===== config.mk =====
export PLATFORM = ihp-sg13g2
export DESIGN_NAME = rv_multicycle_ctrl
export DESIGN_NICKNAME = d
export VERILOG_FILES = /design/src/rtl/rv_multicycle_ctrl.sv
export SDC_FILE = /design/constraint.sdc
export NUM_CORES = 1
export LEC_CHECK = 0
export BUFFER_PORTS_ARGS = -buffer_cell sg13g2_buf_2
export CELL_PAD_IN_SITES_DETAIL_PLACEMENT = 0
export CELL_PAD_IN_SITES_GLOBAL_PLACEMENT = 1
export CORE_ASPECT_RATIO = 1.1
export CORE_MARGIN = 18
export CORE_UTILIZATION = 30
export DETAILED_ROUTE_END_ITERATION = 10
export HOLD_SLACK_MARGIN = 0.05
export PLACE_DENSITY_LB_ADDON = 0.1
export SLEW_MARGIN = 5
export SYNTH_ARGS = -nofsm -noshare
export SYNTH_HDL_FRONTEND = slang
export SYNTH_SLANG_ARGS = --single-unit

===== constraint.sdc =====
create_clock -name CLK -period 1 [get_ports CLK]
set_input_delay 0.3 -clock CLK [delete_from_list [all_inputs] [get_ports CLK]]
set_output_delay 0.3 -clock CLK [all_outputs]
set_load 0.02 [all_outputs]

===== src/rtl/rv_multicycle_ctrl.sv =====
// rv_multicycle_ctrl: multi-cycle RV32I control FSM with memory timeouts; RV_CTRL_PERF_EN adds cycle/instruction counters
module rv_multicycle_ctrl #(
  parameter int MEM_TIMEOUT = 15
`ifdef RV_CTRL_PERF_EN
  , parameter int CNT_W = 32
`endif
) (
  input  logic        CLK,
  input  logic        RST,
  input  logic        START,
  input  logic [31:0] INST,
  input  logic        IMEM_RDY,
  input  logic        DMEM_RDY,
  input  logic        ZERO,
  output logic        IMEM_RE,
  output logic        IR_WE,
  output logic        PC_WE,
  output logic        PC_SEL,
  output logic        RF_WE,
  output logic        ALU_SRC_B,
  output logic [3:0]  ALU_OP,
  output logic        DMEM_RE,
  output logic        DMEM_WE,
  output logic        WB_SEL,
  output logic        BUSY,
  output logic        HALTED,
  output logic        ERR,
  output logic [2:0]  STATE
`ifdef RV_CTRL_PERF_EN
  , output logic [CNT_W-1:0] CYC_CNT
  , output logic [CNT_W-1:0] INSTR_CNT
`endif
);
  localparam logic [2:0] S_IDLE   = 3'd0;
  localparam logic [2:0] S_FETCH  = 3'd1;
  localparam logic [2:0] S_DECODE = 3'd2;
  localparam logic [2:0] S_EXEC   = 3'd3;
  localparam logic [2:0] S_MEM    = 3'd4;
  localparam logic [2:0] S_WB     = 3'd5;
  localparam logic [2:0] S_HALT   = 3'd6;
  localparam int TW = $clog2(MEM_TIMEOUT + 1);
  localparam logic [TW-1:0] TMAX = TW'(MEM_TIMEOUT);

  logic [2:0]    r_state, w_next;
  logic [31:0]   r_ir;
  logic [TW-1:0] r_cnt;
  logic          r_err, w_err_set;
  logic [6:0]    w_op;
  logic [2:0]    w_f3;
  logic          w_is_r, w_is_i, w_is_lw, w_is_sw, w_is_br, w_br_ok, w_ecall;
  logic          w_fetch, w_exec, w_mem, w_wb, w_timeout, w_taken;

  assign w_op      = r_ir[6:0];
  assign w_f3      = r_ir[14:12];
  assign w_is_r    = w_op == 7'b0110011;
  assign w_is_i    = w_op == 7'b0010011;
  assign w_is_lw   = w_op == 7'b0000011;
  assign w_is_sw   = w_op == 7'b0100011;
  assign w_is_br   = w_op == 7'b1100011;
  assign w_br_ok   = w_f3[2:1] == 2'b00;
  assign w_ecall   = r_ir == 32'h0000_0073;
  assign w_fetch   = r_state == S_FETCH;
  assign w_exec    = r_state == S_EXEC;
  assign w_mem     = r_state == S_MEM;
  assign w_wb      = r_state == S_WB;
  assign w_timeout = r_cnt == TMAX;
  assign w_taken   = w_is_br & (w_f3[0] ? !ZERO : ZERO);

  // next-state selection and error-halt detection
  always_comb begin
    w_next    = r_state;
    w_err_set = 1'b0;
    case (r_state)
      S_IDLE:   w_next = START ? S_FETCH : S_IDLE;
      S_FETCH: begin
        w_next    = w_timeout ? S_HALT : IMEM_RDY ? S_DECODE : S_FETCH;
        w_err_set = w_timeout;
      end
      S_DECODE: begin
        w_next    = (w_ecall || w_is_r || w_is_i || w_is_lw || w_is_sw || (w_is_br && w_br_ok)) ? (w_ecall ? S_HALT : S_EXEC) : S_HALT;
        w_err_set = !(w_ecall || w_is_r || w_is_i || w_is_lw || w_is_sw || (w_is_br && w_br_ok));
      end
      S_EXEC:   w_next = w_is_br ? S_FETCH : (w_is_lw || w_is_sw) ? S_MEM : S_WB;
      S_MEM: begin
        w_next    = w_timeout ? S_HALT : DMEM_RDY ? (w_is_lw ? S_WB : S_FETCH) : S_MEM;
        w_err_set = w_timeout;
      end
      S_WB:     w_next = S_FETCH;
      S_HALT:   w_next = S_HALT;
      default:  w_next = S_IDLE;
    endcase
  end

  // datapath strobes decoded from state, latched instruction and handshake inputs
  always_comb begin
    IMEM_RE   = w_fetch & !w_timeout;
    IR_WE     = w_fetch & !w_timeout & IMEM_RDY;
    PC_WE     = (w_fetch & !w_timeout & IMEM_RDY) | (w_exec & w_taken);
    PC_SEL    = w_exec & w_taken;
    RF_WE     = w_wb;
    ALU_SRC_B = w_exec & (w_is_i | w_is_lw | w_is_sw);
    ALU_OP    = !w_exec ? 4'b0000 : w_is_r ? {r_ir[30], w_f3} : w_is_i ? {r_ir[30] & (w_f3 == 3'b101), w_f3} : w_is_br ? 4'b1000 : 4'b0000;
    DMEM_RE   = w_mem & !w_timeout & w_is_lw;
    DMEM_WE   = w_mem & !w_timeout & w_is_sw;
    WB_SEL    = w_wb & w_is_lw;
    BUSY      = r_state != S_IDLE && r_state != S_HALT;
    HALTED    = r_state == S_HALT;
    ERR       = r_err;
    STATE     = r_state;
  end

  // state, sticky error, instruction latch and wait-cycle counter (cleared on any state change)
  always_ff @(posedge CLK) begin
    if (RST) begin
      r_state <= S_IDLE;
      r_err   <= 1'b0;
      r_cnt   <= '0;
      r_ir    <= '0;
    end else begin
      r_state <= w_next;
      r_err   <= r_err | w_err_set;
      if (IR_WE) r_ir <= INST;
      r_cnt   <= (w_next != r_state) ? '0 : ((w_fetch && !IMEM_RDY) || (w_mem && !DMEM_RDY)) ? r_cnt + TW'(1) : r_cnt;
    end
  end

`ifdef RV_CTRL_PERF_EN
  logic [CNT_W-1:0] r_cyc, r_ins;
  // saturating busy-cycle and retired-instruction counters
  always_ff @(posedge CLK) begin
    if (RST) begin
      r_cyc <= '0;
      r_ins <= '0;
    end else begin
      if (BUSY && !(&r_cyc)) r_cyc <= r_cyc + CNT_W'(1);
      if (w_next == S_FETCH && (w_exec || w_mem || w_wb) && !(&r_ins)) r_ins <= r_ins + CNT_W'(1);
    end
  end
  assign CYC_CNT   = r_cyc;
  assign INSTR_CNT = r_ins;
`endif
endmodule

==> out/metrics.yaml, run 1 <==
detailed_routing:
  totalWireLength_mm: 10.1
  drtPass1Iterations: 4
  vias: 2346
  wl_per_cell_um: 20.9
  ant_nets: 0
  dr.first_iter.drc_count: 71
  via_per_inst: 4.87
  drcViolationCount: 0
setup_path:
  cp-end-kind: "primary output"
  critPathBufInv: 3
  max_stage_delay_ns: 0.18
  required_ns: 0.70
  crit_chain: "nand2b_2 -> buf_1 -> nor3_2 -> buf_2 -> nand4_1 -> a21oi_2 -> buf_2"
  critical_path_class: "reg -> out"
  critPathMaxFanout: 3
  cpMostUsedCell: "buf_2"
  worstSetupStartpointType: "flop"
  path_delay_family: "simple AND/OR/NAND/NOR gates"
  cp_data_arrival_time_ns: 1.14
  slowest_stage: "dfrbpq_1"
placement:
  gp_congestion: 0.470
  post-place-ws_ns: -0.212
  dpl_cell_area_um2: 5520
  dp.cells: 437
  portBuffers: 56
  post-dp-hpwl_mm: 7.65
clock_tree:
  clock-sinks: 40
  cts_root_buf: "buf_4"
  cts_hold_buf: 0
  clockBufferDepth: 2
  cts.clk_slew.worst_paths_ns: 0.04
  cts_made_buffers: 9
  h-tree-depth: 3
  cts_tree: "built"
  clock_latency_ns: 0.23
finish:
  syn_to_final_growth_pct: 78.6
  n_antenna_cell: 0
  drive_above_1_share_pct: 50.2
  final_nets: 515
  fillCellCount: 776
  multi_input_area_um2: 2390
  final_cells: 482
  ff_latch_area_um2: 1970
  fin_area_um2: 7290
grt:
  grt_pass1_vias: 2448
  grt_pass1_wl_mm: 15.4
  groute.usage.overall_pct: 6.06
  grt_max_degree: 9
  overflow: 0
  antenna_found_initial: 0
timing:
  drv_fanout: 0
  layout_setup_ws_ns: -0.445
  worst_pin_slew_ns: 0.223
  finalMaxSlewViolations: 0
  rsz0062_at_grt: "yes"
  setup_viol: 56
  period_minus_slack_ns: 1.44
  hold_viol_final: 0
  relSlewSlack_pct: 91.1
  fmax_ghz: 0.692
  post-route-period-util_pct: 144
  skew_ns: 0.00370
yosys:
  synth_seq_cells: 40
  ys_warn_count: 1
  avgSynthCellArea_um2: 15.1
  syn_area_um2: 4080
  ys.flop_type: "dfrbpq_1"
  postSynthCellCount: 270
  seq_area_frac_synth_pct: 48.0
  ys_types: 33
floorplanning:
  n_tap_cell: 0
  die_w_um: 147
  fp.dieH_um: 158
  pin_count: 57
  fp-row-count: 32
  start_util_pct: 30.5
  core_um2: 13400
  die_area_um2: 23300
power:
  ir_drop_mv: 7.75
  power.density_nw_per_um2: 654
  p_leak_uw: 0.442
outcome:
  outcome: "finished, violations left"
  failed_checks: "negative setup slack"
run:
  drv_cap: 0
hold_path:
  hold_class: "in -> reg"
## cell usage after synthesis (4+ instances only)
| master | n | area, um2 |
|---|---|---|
| a21oi_1 | 42 | 381 |
| and4_1 | 6 | 87.1 |
| buf_1 | 6 | 43.5 |
| buf_2 | 5 | 45.4 |
| buf_8 | 4 | 94.3 |
| dfrbpq_1 | 40 | 1960 |
| inv_1 | 10 | 54.4 |
| nand2_1 | 71 | 515 |
| nand2b_1 | 9 | 81.6 |
| nand4_1 | 4 | 43.5 |
| nor2_1 | 10 | 72.6 |
| nor2b_1 | 6 | 54.4 |
| nor3_1 | 10 | 90.7 |
| nor4_1 | 7 | 76.2 |
| o21ai_1 | 9 | 81.6 |
## routing by layer
layer / part of all wire, % / track usage (%) / wire, um / vias to the layer above
Metal3: 39 / 8.54 / 3940 / 23
Metal4: 1.3 / 0 / 134 / 0
Metal5: 0 / 0 / 0 / -
Metal2: 60 / 16.9 / 5990 / 993
Metal1: - / - / - / 1330
## state kept, by name, summed over array words and instances, names as in the netlist
signal,flops
STATE,3
r_cnt,4
r_ir,32
ERR,1
## worst reg2reg max path, stage by stage, from the launching register on
cell,delay [ns]
dfrbpq_2,0.20
buf_8,0.08
buf_2,0.08
buf_8,0.07
buf_2,0.07
nand2b_2,0.12
buf_1,0.08
nor3_1,0.11
a21oi_1,0.11
mux2_2,0.17
and4_1,0.09
## final timing paths
path	start	end	slack, ns	depth (start not counted)
worst max-delay path	r_ir[2]	ALU_OP[3]	-0.44	7
worst min-delay path	INST[22]	r_ir[22]	0.23	3
worst max register to register	STATE[2]	r_cnt[3]	-0.29	10
worst min register to register	r_ir[24]	r_ir[24]	0.30	2
## kinds of logic (layout without fill, tap and decap cells)
logic type | after synthesis | count (layout) | synth area share (%)
AND/OR/NAND/NOR | 138 | 138 | 29.6
AO/OA/AOI/OAI | 58 | 58 | 13.5
flip-flops | 40 | 40 | 48.0
buffers and inverters | 27 | 200 | 6.44
XOR/XNOR | 5 | 5 | 1.78
other | 1 | 40 | 0.178
multiplexers | 1 | 1 | 0.489
## cell usage in the layout, fill, tap and decap left out, types with 5 or more instances in the layout
master    Yosys  routed
buf_1         6      80
nand2_2       1      61
buf_2         5      57
tiehi         1      40
a21oi_2       0      34
dfrbpq_1     40      33
buf_8         4      25
buf_16        0      16
nand2_1      71      11
buf_4         1      11
inv_1        10       9
o21ai_1       9       9
a21oi_1      42       8
dfrbpq_2      0       7
nor3_2        1       6
nor4_2        2       6
nand2b_1      9       5
nor2_2        0       5
nor2_1       10       5
and4_1        6       5
nor3_1       10       5
## through the flow
stage	hold WS [ns]	total power, uW	setup TNS, ns	utilization [%]
CTS	0.220	4580	-9.07	50.5
global placement	0.284	3290	-5.44	41.2
finish	0.231	4770	-9.97	54.4
global route	0.196	4990	-13.89	54.4
detailed placement	0.288	3290	-5.68	41.2
floorplan	0.277	2970	-5.12	-
## cell type report
| type | count | share of cell area [%] |
|---|---|---|
| Multi-Input combinational cell | 202 | 32.8 |
| Clock buffer | 16 | 2.49 |
| Inverter | 11 | 0.920 |
| Sequential cell | 40 | 27.0 |
| Tie cell | 40 | 3.98 |
| Timing Repair Buffer | 173 | 32.8 |
## where the power goes
group | internal, uW | switching, uW
sequential | 2330 | 52.6
clock | 409 | 391
combinational | 935 | 652
## timing repair
item                                   4_1_cts  5_1_grt
setup buffers                               32       18
endpoints found under the hold margin        0        0
setup endpoints to repair                   57       57
pin swaps                                   52       47
resized for setup                          123       78
No activity file was read; power rests on OpenSTA's default activity.
==> inputs of run 2 (changes only) <==
--- a/config.mk
+++ b/config.mk
@@ -10,7 +10,7 @@
 export CELL_PAD_IN_SITES_GLOBAL_PLACEMENT = 1
 export CORE_ASPECT_RATIO = 1.1
 export CORE_MARGIN = 18
-export CORE_UTILIZATION = 30
+export CORE_UTILIZATION = 38
 export DETAILED_ROUTE_END_ITERATION = 10
 export HOLD_SLACK_MARGIN = 0.05
 export PLACE_DENSITY_LB_ADDON = 0.1
==> out/metrics.yaml, run 2 (synthesis gave the netlist of run 1 again) <==
outcome:
  outcome: "finished, violations left"
  failed_checks: "negative setup slack"
setup_path:
  max_stage_delay_ns: 0.19  # about the same
  critical_path_class: "reg -> out"
  r2r_cells: 10  # unchanged
  cp.depth: 6  # -1
  cp_data_arrival_time_ns: 1.11  # -0.03 ns
  required_ns: 0.70  # about the same
  critPathBufInv: 1  # -2
  path_delay_family: "simple AND/OR/NAND/NOR gates"
  critPathMaxFanout: 3  # unchanged
  cp-end-kind: "primary output"
  worstSetupStartpointType: "flop"
  slowest_stage: "dfrbpq_1"
  crit_chain: "nand2b_2 -> nor3_2 -> nand2b_1 -> nor2_2 -> and2_2 -> buf_8"
power:
  ir_drop_mv: 8.57  # +11%
  p_leak_uw: 0.264  # -40%
  comb_power_share_pct: 33.1  # -0.2 points
  clkPwrFrac_pct: 16.9  # about the same
  netSwitchingPower_uw: 1110  # +1.3%
  swShare_pct: 23.2  # +0.27 points
  p_seq_share_pct: 50.0  # about the same
  power.density_nw_per_um2: 658  # +0.68%
  p_int_uw: 3660  # -0.27%
timing:
  worst_pin_slew_ns: 0.226  # +0.00247 ns
  rsz0062_at_grt: "yes"
  setup_viol: 55  # -1.8%
  period_minus_slack_ns: 1.41  # -0.0369 ns
  post-route-period-util_pct: 141  # -3.7 points
  finalMaxSlewViolations: 0  # unchanged
  drv_fanout: 0  # unchanged
  fmax_ghz: 0.710  # +2.6%
  hold_viol_final: 0  # unchanged
  layout_setup_ws_ns: -0.408  # +0.0369 ns
  relSlewSlack_pct: 91.0  # -0.099 points
  skew_ns: 0.00817  # +0.00447 ns
detailed_routing:
  metal2_length_mm: 6.24  # +4.1%
  via_per_inst: 5.08  # +4.5%
  dr.first_iter.drc_count: 132  # +86%
  metal3_length_mm: 4.01  # +1.8%
  route.metal4.wl_um: 482  # +260%
  totalWireLength_mm: 10.7  # +6.6%
  drcViolationCount: 0  # unchanged
  wl_per_cell_um: 22.0  # +5.5%
  ant_nets: 0  # unchanged
  drtPass1Iterations: 4  # unchanged
  vias: 2476  # +5.5%
clock_tree:
  clockBufferDepth: 2  # unchanged
  clock_latency_ns: 0.24  # about the same
  cts_tree: "built"
  clock-sinks: 40  # unchanged
  cts_made_buffers: 9  # unchanged
  cts_root_buf: "buf_4"
  h-tree-depth: 3  # unchanged
  cts.clk_slew.worst_paths_ns: 0.05  # about the same
  cts_hold_buf: 0  # unchanged
floorplanning:
  start_util_pct: 39.2  # +8.8 points
  n_tap_cell: 0  # unchanged
  fp-row-count: 28  # -13%
  pin_count: 57  # unchanged
  die_w_um: 135  # -8.4%
  fp.dieH_um: 145  # -8.6%
  die_area_um2: 19500  # -16%
  core_um2: 10400  # -22%
placement:
  post-dp-hpwl_mm: 7.56  # -1.2%
  gp_congestion: 0.498  # +5.9%
  post-place-ws_ns: -0.221  # -0.00867 ns
  portBuffers: 56  # unchanged
  dpl_cell_area_um2: 5580  # +1.0%
hold_path:
  hold-path-cell-count: 3  # unchanged
  hold_class: "in -> reg"
finish:
  fin_area_um2: 7250  # -0.60%
  final_common_cell: "buf_1"
  layout_common_cells: "buf_1, nand2_2, buf_2"
  n_antenna_cell: 0  # unchanged
  drive_above_1_share_pct: 48.0  # -2.2 points
  final_nets: 520  # +0.97%
  fillCellCount: 513  # -34%
  largest_reg_flops: 32  # unchanged
  top_register: "r_ir"
  syn_to_final_growth_pct: 77.5
grt:
  overflow: 0  # unchanged
  groute.usage.overall_pct: 7.43  # +1.4 points
  grt_pass1_vias: 2533  # +3.5%
  grt_max_degree: 9  # unchanged
  antenna_found_initial: 0  # unchanged
  grt_pass1_wl_mm: 16.1  # +4.4%
run:
  drv_cap: 0  # unchanged
==> run 2: cell count changes in the layout (fill, tap and decap cells not counted), sizes merged <==
| cell | before | now |
|---|---|---|
| buf | 189 | 194 |
==> run 2: repair_timing <==
action,CTS,global route
hold endpoints to repair,0,0
endpoints found under the setup margin,57,58
pin swaps,66,19
setup buffers,28,21
resized for setup,127,58
==> run 2: worst paths after layout <==
path | from | endpoint | slack [ns]
setup / recovery | r_ir[3] | ALU_OP[1] | -0.41
hold / removal | INST[1] | r_ir[1] | 0.23
setup reg to reg | r_ir[3] | r_cnt[0] | -0.29
hold reg to reg | r_ir[15] | r_ir[15] | 0.30
==> run 2: per-layer routing <==
| layer | GRT usage [%] | up-vias | part of all wire, % |
|---|---|---|---|
| Metal3 | 10.4 | 67 | 37 |
| Metal5 | 0 | - | 0 |
| Metal4 | 0 | 0 | 4.5 |
| Metal1 | - | 1340 | - |
| Metal2 | 20.4 | 1069 | 58 |
==> run 2: worst min-delay path, stage by stage <==
cell	delay, ns
buf_2	0.06
nand2_2	0.04
a21oi_2	0.05
==> run 2: cell type report <==
type	instances	area (um2)	share of cell area, %
tie	40	290	4.00
timing repair buffer	178	2390	33.0
multi-input combinational	202	2350	32.4
inverter	11	67.1	0.926
sequential	40	1970	27.2
clock buffer	16	181	2.50
==> run 2: power by group through the flow <==
stage          sequential, uW  combinational [uW]  clock [uW]
5_1_grt                  2400                1690         894
6_report                 2390                1580         805
2_1_floorplan            2420                 550           0
3_5_place_dp             2410                 902           0
3_3_place_gp             2410                 898           0
4_1_cts                  2390                1420         823
==> run 2: per-stage QoR <==
stage | TNS [ns] | hold WS, ns | util [%] | std cells | total power [uW]
2_1_floorplan | -5.12 | 0.277 | - | 309 | 2970
3_3_place_gp | -6.08 | 0.287 | 53.6 | 442 | 3300
3_5_place_dp | -6.63 | 0.292 | 53.6 | 442 | 3310
4_1_cts | -11.09 | 0.227 | 65.6 | 476 | 4620
5_1_grt | -18.29 | 0.205 | 69.6 | 487 | 4980
6_report | -13.10 | 0.234 | 69.6 | 487 | 4770
==> inputs of run 3 (changes only) <==
--- a/config.mk
+++ b/config.mk
@@ -10,10 +10,12 @@
 export CELL_PAD_IN_SITES_GLOBAL_PLACEMENT = 1
 export CORE_ASPECT_RATIO = 1.1
 export CORE_MARGIN = 18
-export CORE_UTILIZATION = 38
+export CORE_UTILIZATION = 47
+export CTS_BUF_LIST = sg13g2_buf_8
 export DETAILED_ROUTE_END_ITERATION = 10
 export HOLD_SLACK_MARGIN = 0.05
 export PLACE_DENSITY_LB_ADDON = 0.1
+export SKIP_LAST_GASP = 1
 export SLEW_MARGIN = 5
 export SYNTH_ARGS = -nofsm -noshare
 export SYNTH_HDL_FRONTEND = slang
==> constraint.sdc (replaced) <==
create_clock -name CLK -period 1.8 [get_ports CLK]
set_input_delay 0.54 -clock CLK [delete_from_list [all_inputs] [get_ports CLK]]
set_output_delay 0.54 -clock CLK [all_outputs]
set_load 0.02 [all_outputs]
==> out/metrics.yaml, run 3 (synthesis gave the netlist of run 1 again) <==
setup_path:
  critPathMaxFanout: 7  # +4
  cp_data_arrival_time_ns: 1.14  # +0.03 ns
  cp-end-kind: "primary output"
  worstSetupStartpointType: "flop"
  critical_path_class: "reg -> out"
  required_ns: 1.26  # +0.56 ns
detailed_routing:
  ant_nets: 0  # unchanged
  vias: 1992  # -20%
  wl_per_cell_um: 20.6  # -6.5%
  route.metal4.wl_um: 119  # -75%
  metal3_length_mm: 3.18  # -21%
  totalWireLength_mm: 7.91  # -26%
  drtPass1Iterations: 4  # unchanged
  drcViolationCount: 0  # unchanged
  dr.first_iter.drc_count: 115  # -13%
  via_per_inst: 5.19  # +2.0%
  metal2_length_mm: 4.59  # -26%
finish:
  n_antenna_cell: 0  # unchanged
  final_cells: 384  # -21%
  syn_to_final_growth_pct: 24.5
  final_nets: 424  # -18%
  final_common_cell: "nand2_1"
  largest_reg_flops: 32  # unchanged
  layout_common_cells: "nand2_1, buf_2, a21oi_1"
  final_core_util_pct: 60.9  # -8.7 points
  drive_above_1_share_pct: 19.0  # -29 points
  top_register: "r_ir"
power:
  p_leak_uw: 0.220  # -16%
  power.density_nw_per_um2: 452  # -31%
  fin_total_pwr_uw: 2300  # -52%
  ir_drop_mv: 5.36  # -37%
timing:
  fmax_ghz: 0.596
  relSlewSlack_pct: 90.8  # -0.23 points
  post-route-period-util_pct: 93.3
  skew_ns: 0.00212  # -0.00605 ns
  rsz0062_at_grt: "yes"
  layout_setup_ws_ns: 0.121  # +0.529 ns
  setup_viol: 0  # -100%
  period_minus_slack_ns: 1.68
  hold_slack_ns: 0.293  # +0.0589 ns
  hold_viol_final: 0  # unchanged
  finalMaxSlewViolations: 0  # unchanged
  worst_pin_slew_ns: 0.231  # +0.00582 ns
  drv_fanout: 0  # unchanged
grt:
  grt_pass1_vias: 2155  # -15%
  overflow: 0  # unchanged
  grt_max_degree: 9  # unchanged
  grt_pass1_wl_mm: 12.8  # -21%
  antenna_found_initial: 0  # unchanged
  groute.usage.overall_pct: 6.84  # -0.59 points
floorplanning:
  fp.dieH_um: 134  # -7.6%
  die_area_um2: 16700  # -14%
  start_util_pct: 48.9  # +9.7 points
  core_um2: 8350  # -20%
  pin_count: 57  # unchanged
  n_tap_cell: 0  # unchanged
  fp-row-count: 25  # -11%
  die_w_um: 125  # -7.4%
clock_tree:
  clockBufferDepth: 2  # unchanged
  cts.clk_slew.worst_paths_ns: 0.03  # -0.02 ns
  h-tree-depth: 3  # unchanged
  cts_hold_buf: 0  # unchanged
  cts_made_buffers: 9  # unchanged
  clock-sinks: 40  # unchanged
  clock_latency_ns: 0.17  # -0.07 ns
  cts_tree: "built"
  cts_root_buf: "buf_8"
placement:
  post-dp-hpwl_mm: 6.46  # -15%
  dp.cells: 374  # -15%
  gp_congestion: 0.506  # +1.6%
  portBuffers: 56  # unchanged
  post-place-ws_ns: 0.249  # +0.470 ns
hold_path:
  hold_class: "reg -> reg"
run:
  drv_cap: 0  # unchanged
outcome:
  outcome: "complete, no violations"
-- run 3: cell types whose count changed in the layout (fill, tap and decap cells not counted), sizes merged --
| cell | delta |
|---|---|
| buf | -103 |
-- run 3: power by group --
group	switching, uW	internal, uW
combinational	222	158
clock	222	366
sequential	33.9	1300
total	477	1820
-- run 3: metrics by stage --
| stage | instance area (um2) | setup TNS (ns) |
|---|---|---|
| 6_report | 5090 | 0 |
| 2_1_floorplan | 4370 | 0 |
| 3_3_place_gp | 4860 | 0 |
| 4_1_cts | 5070 | 0 |
| 3_5_place_dp | 4860 | 0 |
| 5_1_grt | 5090 | -0.00211 |
-- run 3: timing repair --
action / in CTS / in global routing
setup buffers: 0 / 1
endpoints found under the setup margin: 0 / 4
resized for setup: 0 / 1
endpoints found under the hold margin: 0 / 0
-- run 3: per-layer routing --
layer	vias to the layer above	GRT usage, %	share of wire (%)
Metal5	-	0	0.25
Metal1	1137	-	-
Metal4	2	0	1.5
Metal2	830	18.7	58
Metal3	23	9.85	40
-- run 3: final cells by class --
cell class,instances,area (um2)
clock buffer,9,212
fill,484,3260
inverter,11,65.3
multi-input combinational,202,1860
sequential,40,1960
tie,40,290
timing repair buffer,82,697
-- run 3: worst max-delay path, cell delays in order, from the launching register on --
cell      delay, ns
dfrbpq_1       0.22
nor2b_1        0.13
nand2_1        0.14
nand2b_1       0.13
nor2_1         0.13
and2_1         0.12
buf_2          0.10
-- run 3: path summary, 6_finish.rpt --
| kind | from | endpoint | slack [ns] | cells after the start |
|---|---|---|---|---|
| min reg2reg | r_ir[11] | r_ir[11] | 0.29 | 2 |
| min | r_ir[11] | r_ir[11] | 0.29 | 2 |
| max | STATE[2] | ALU_OP[0] | 0.12 | 6 |
| max reg2reg | STATE[1] | r_ir[2] | 0.34 | 9 |
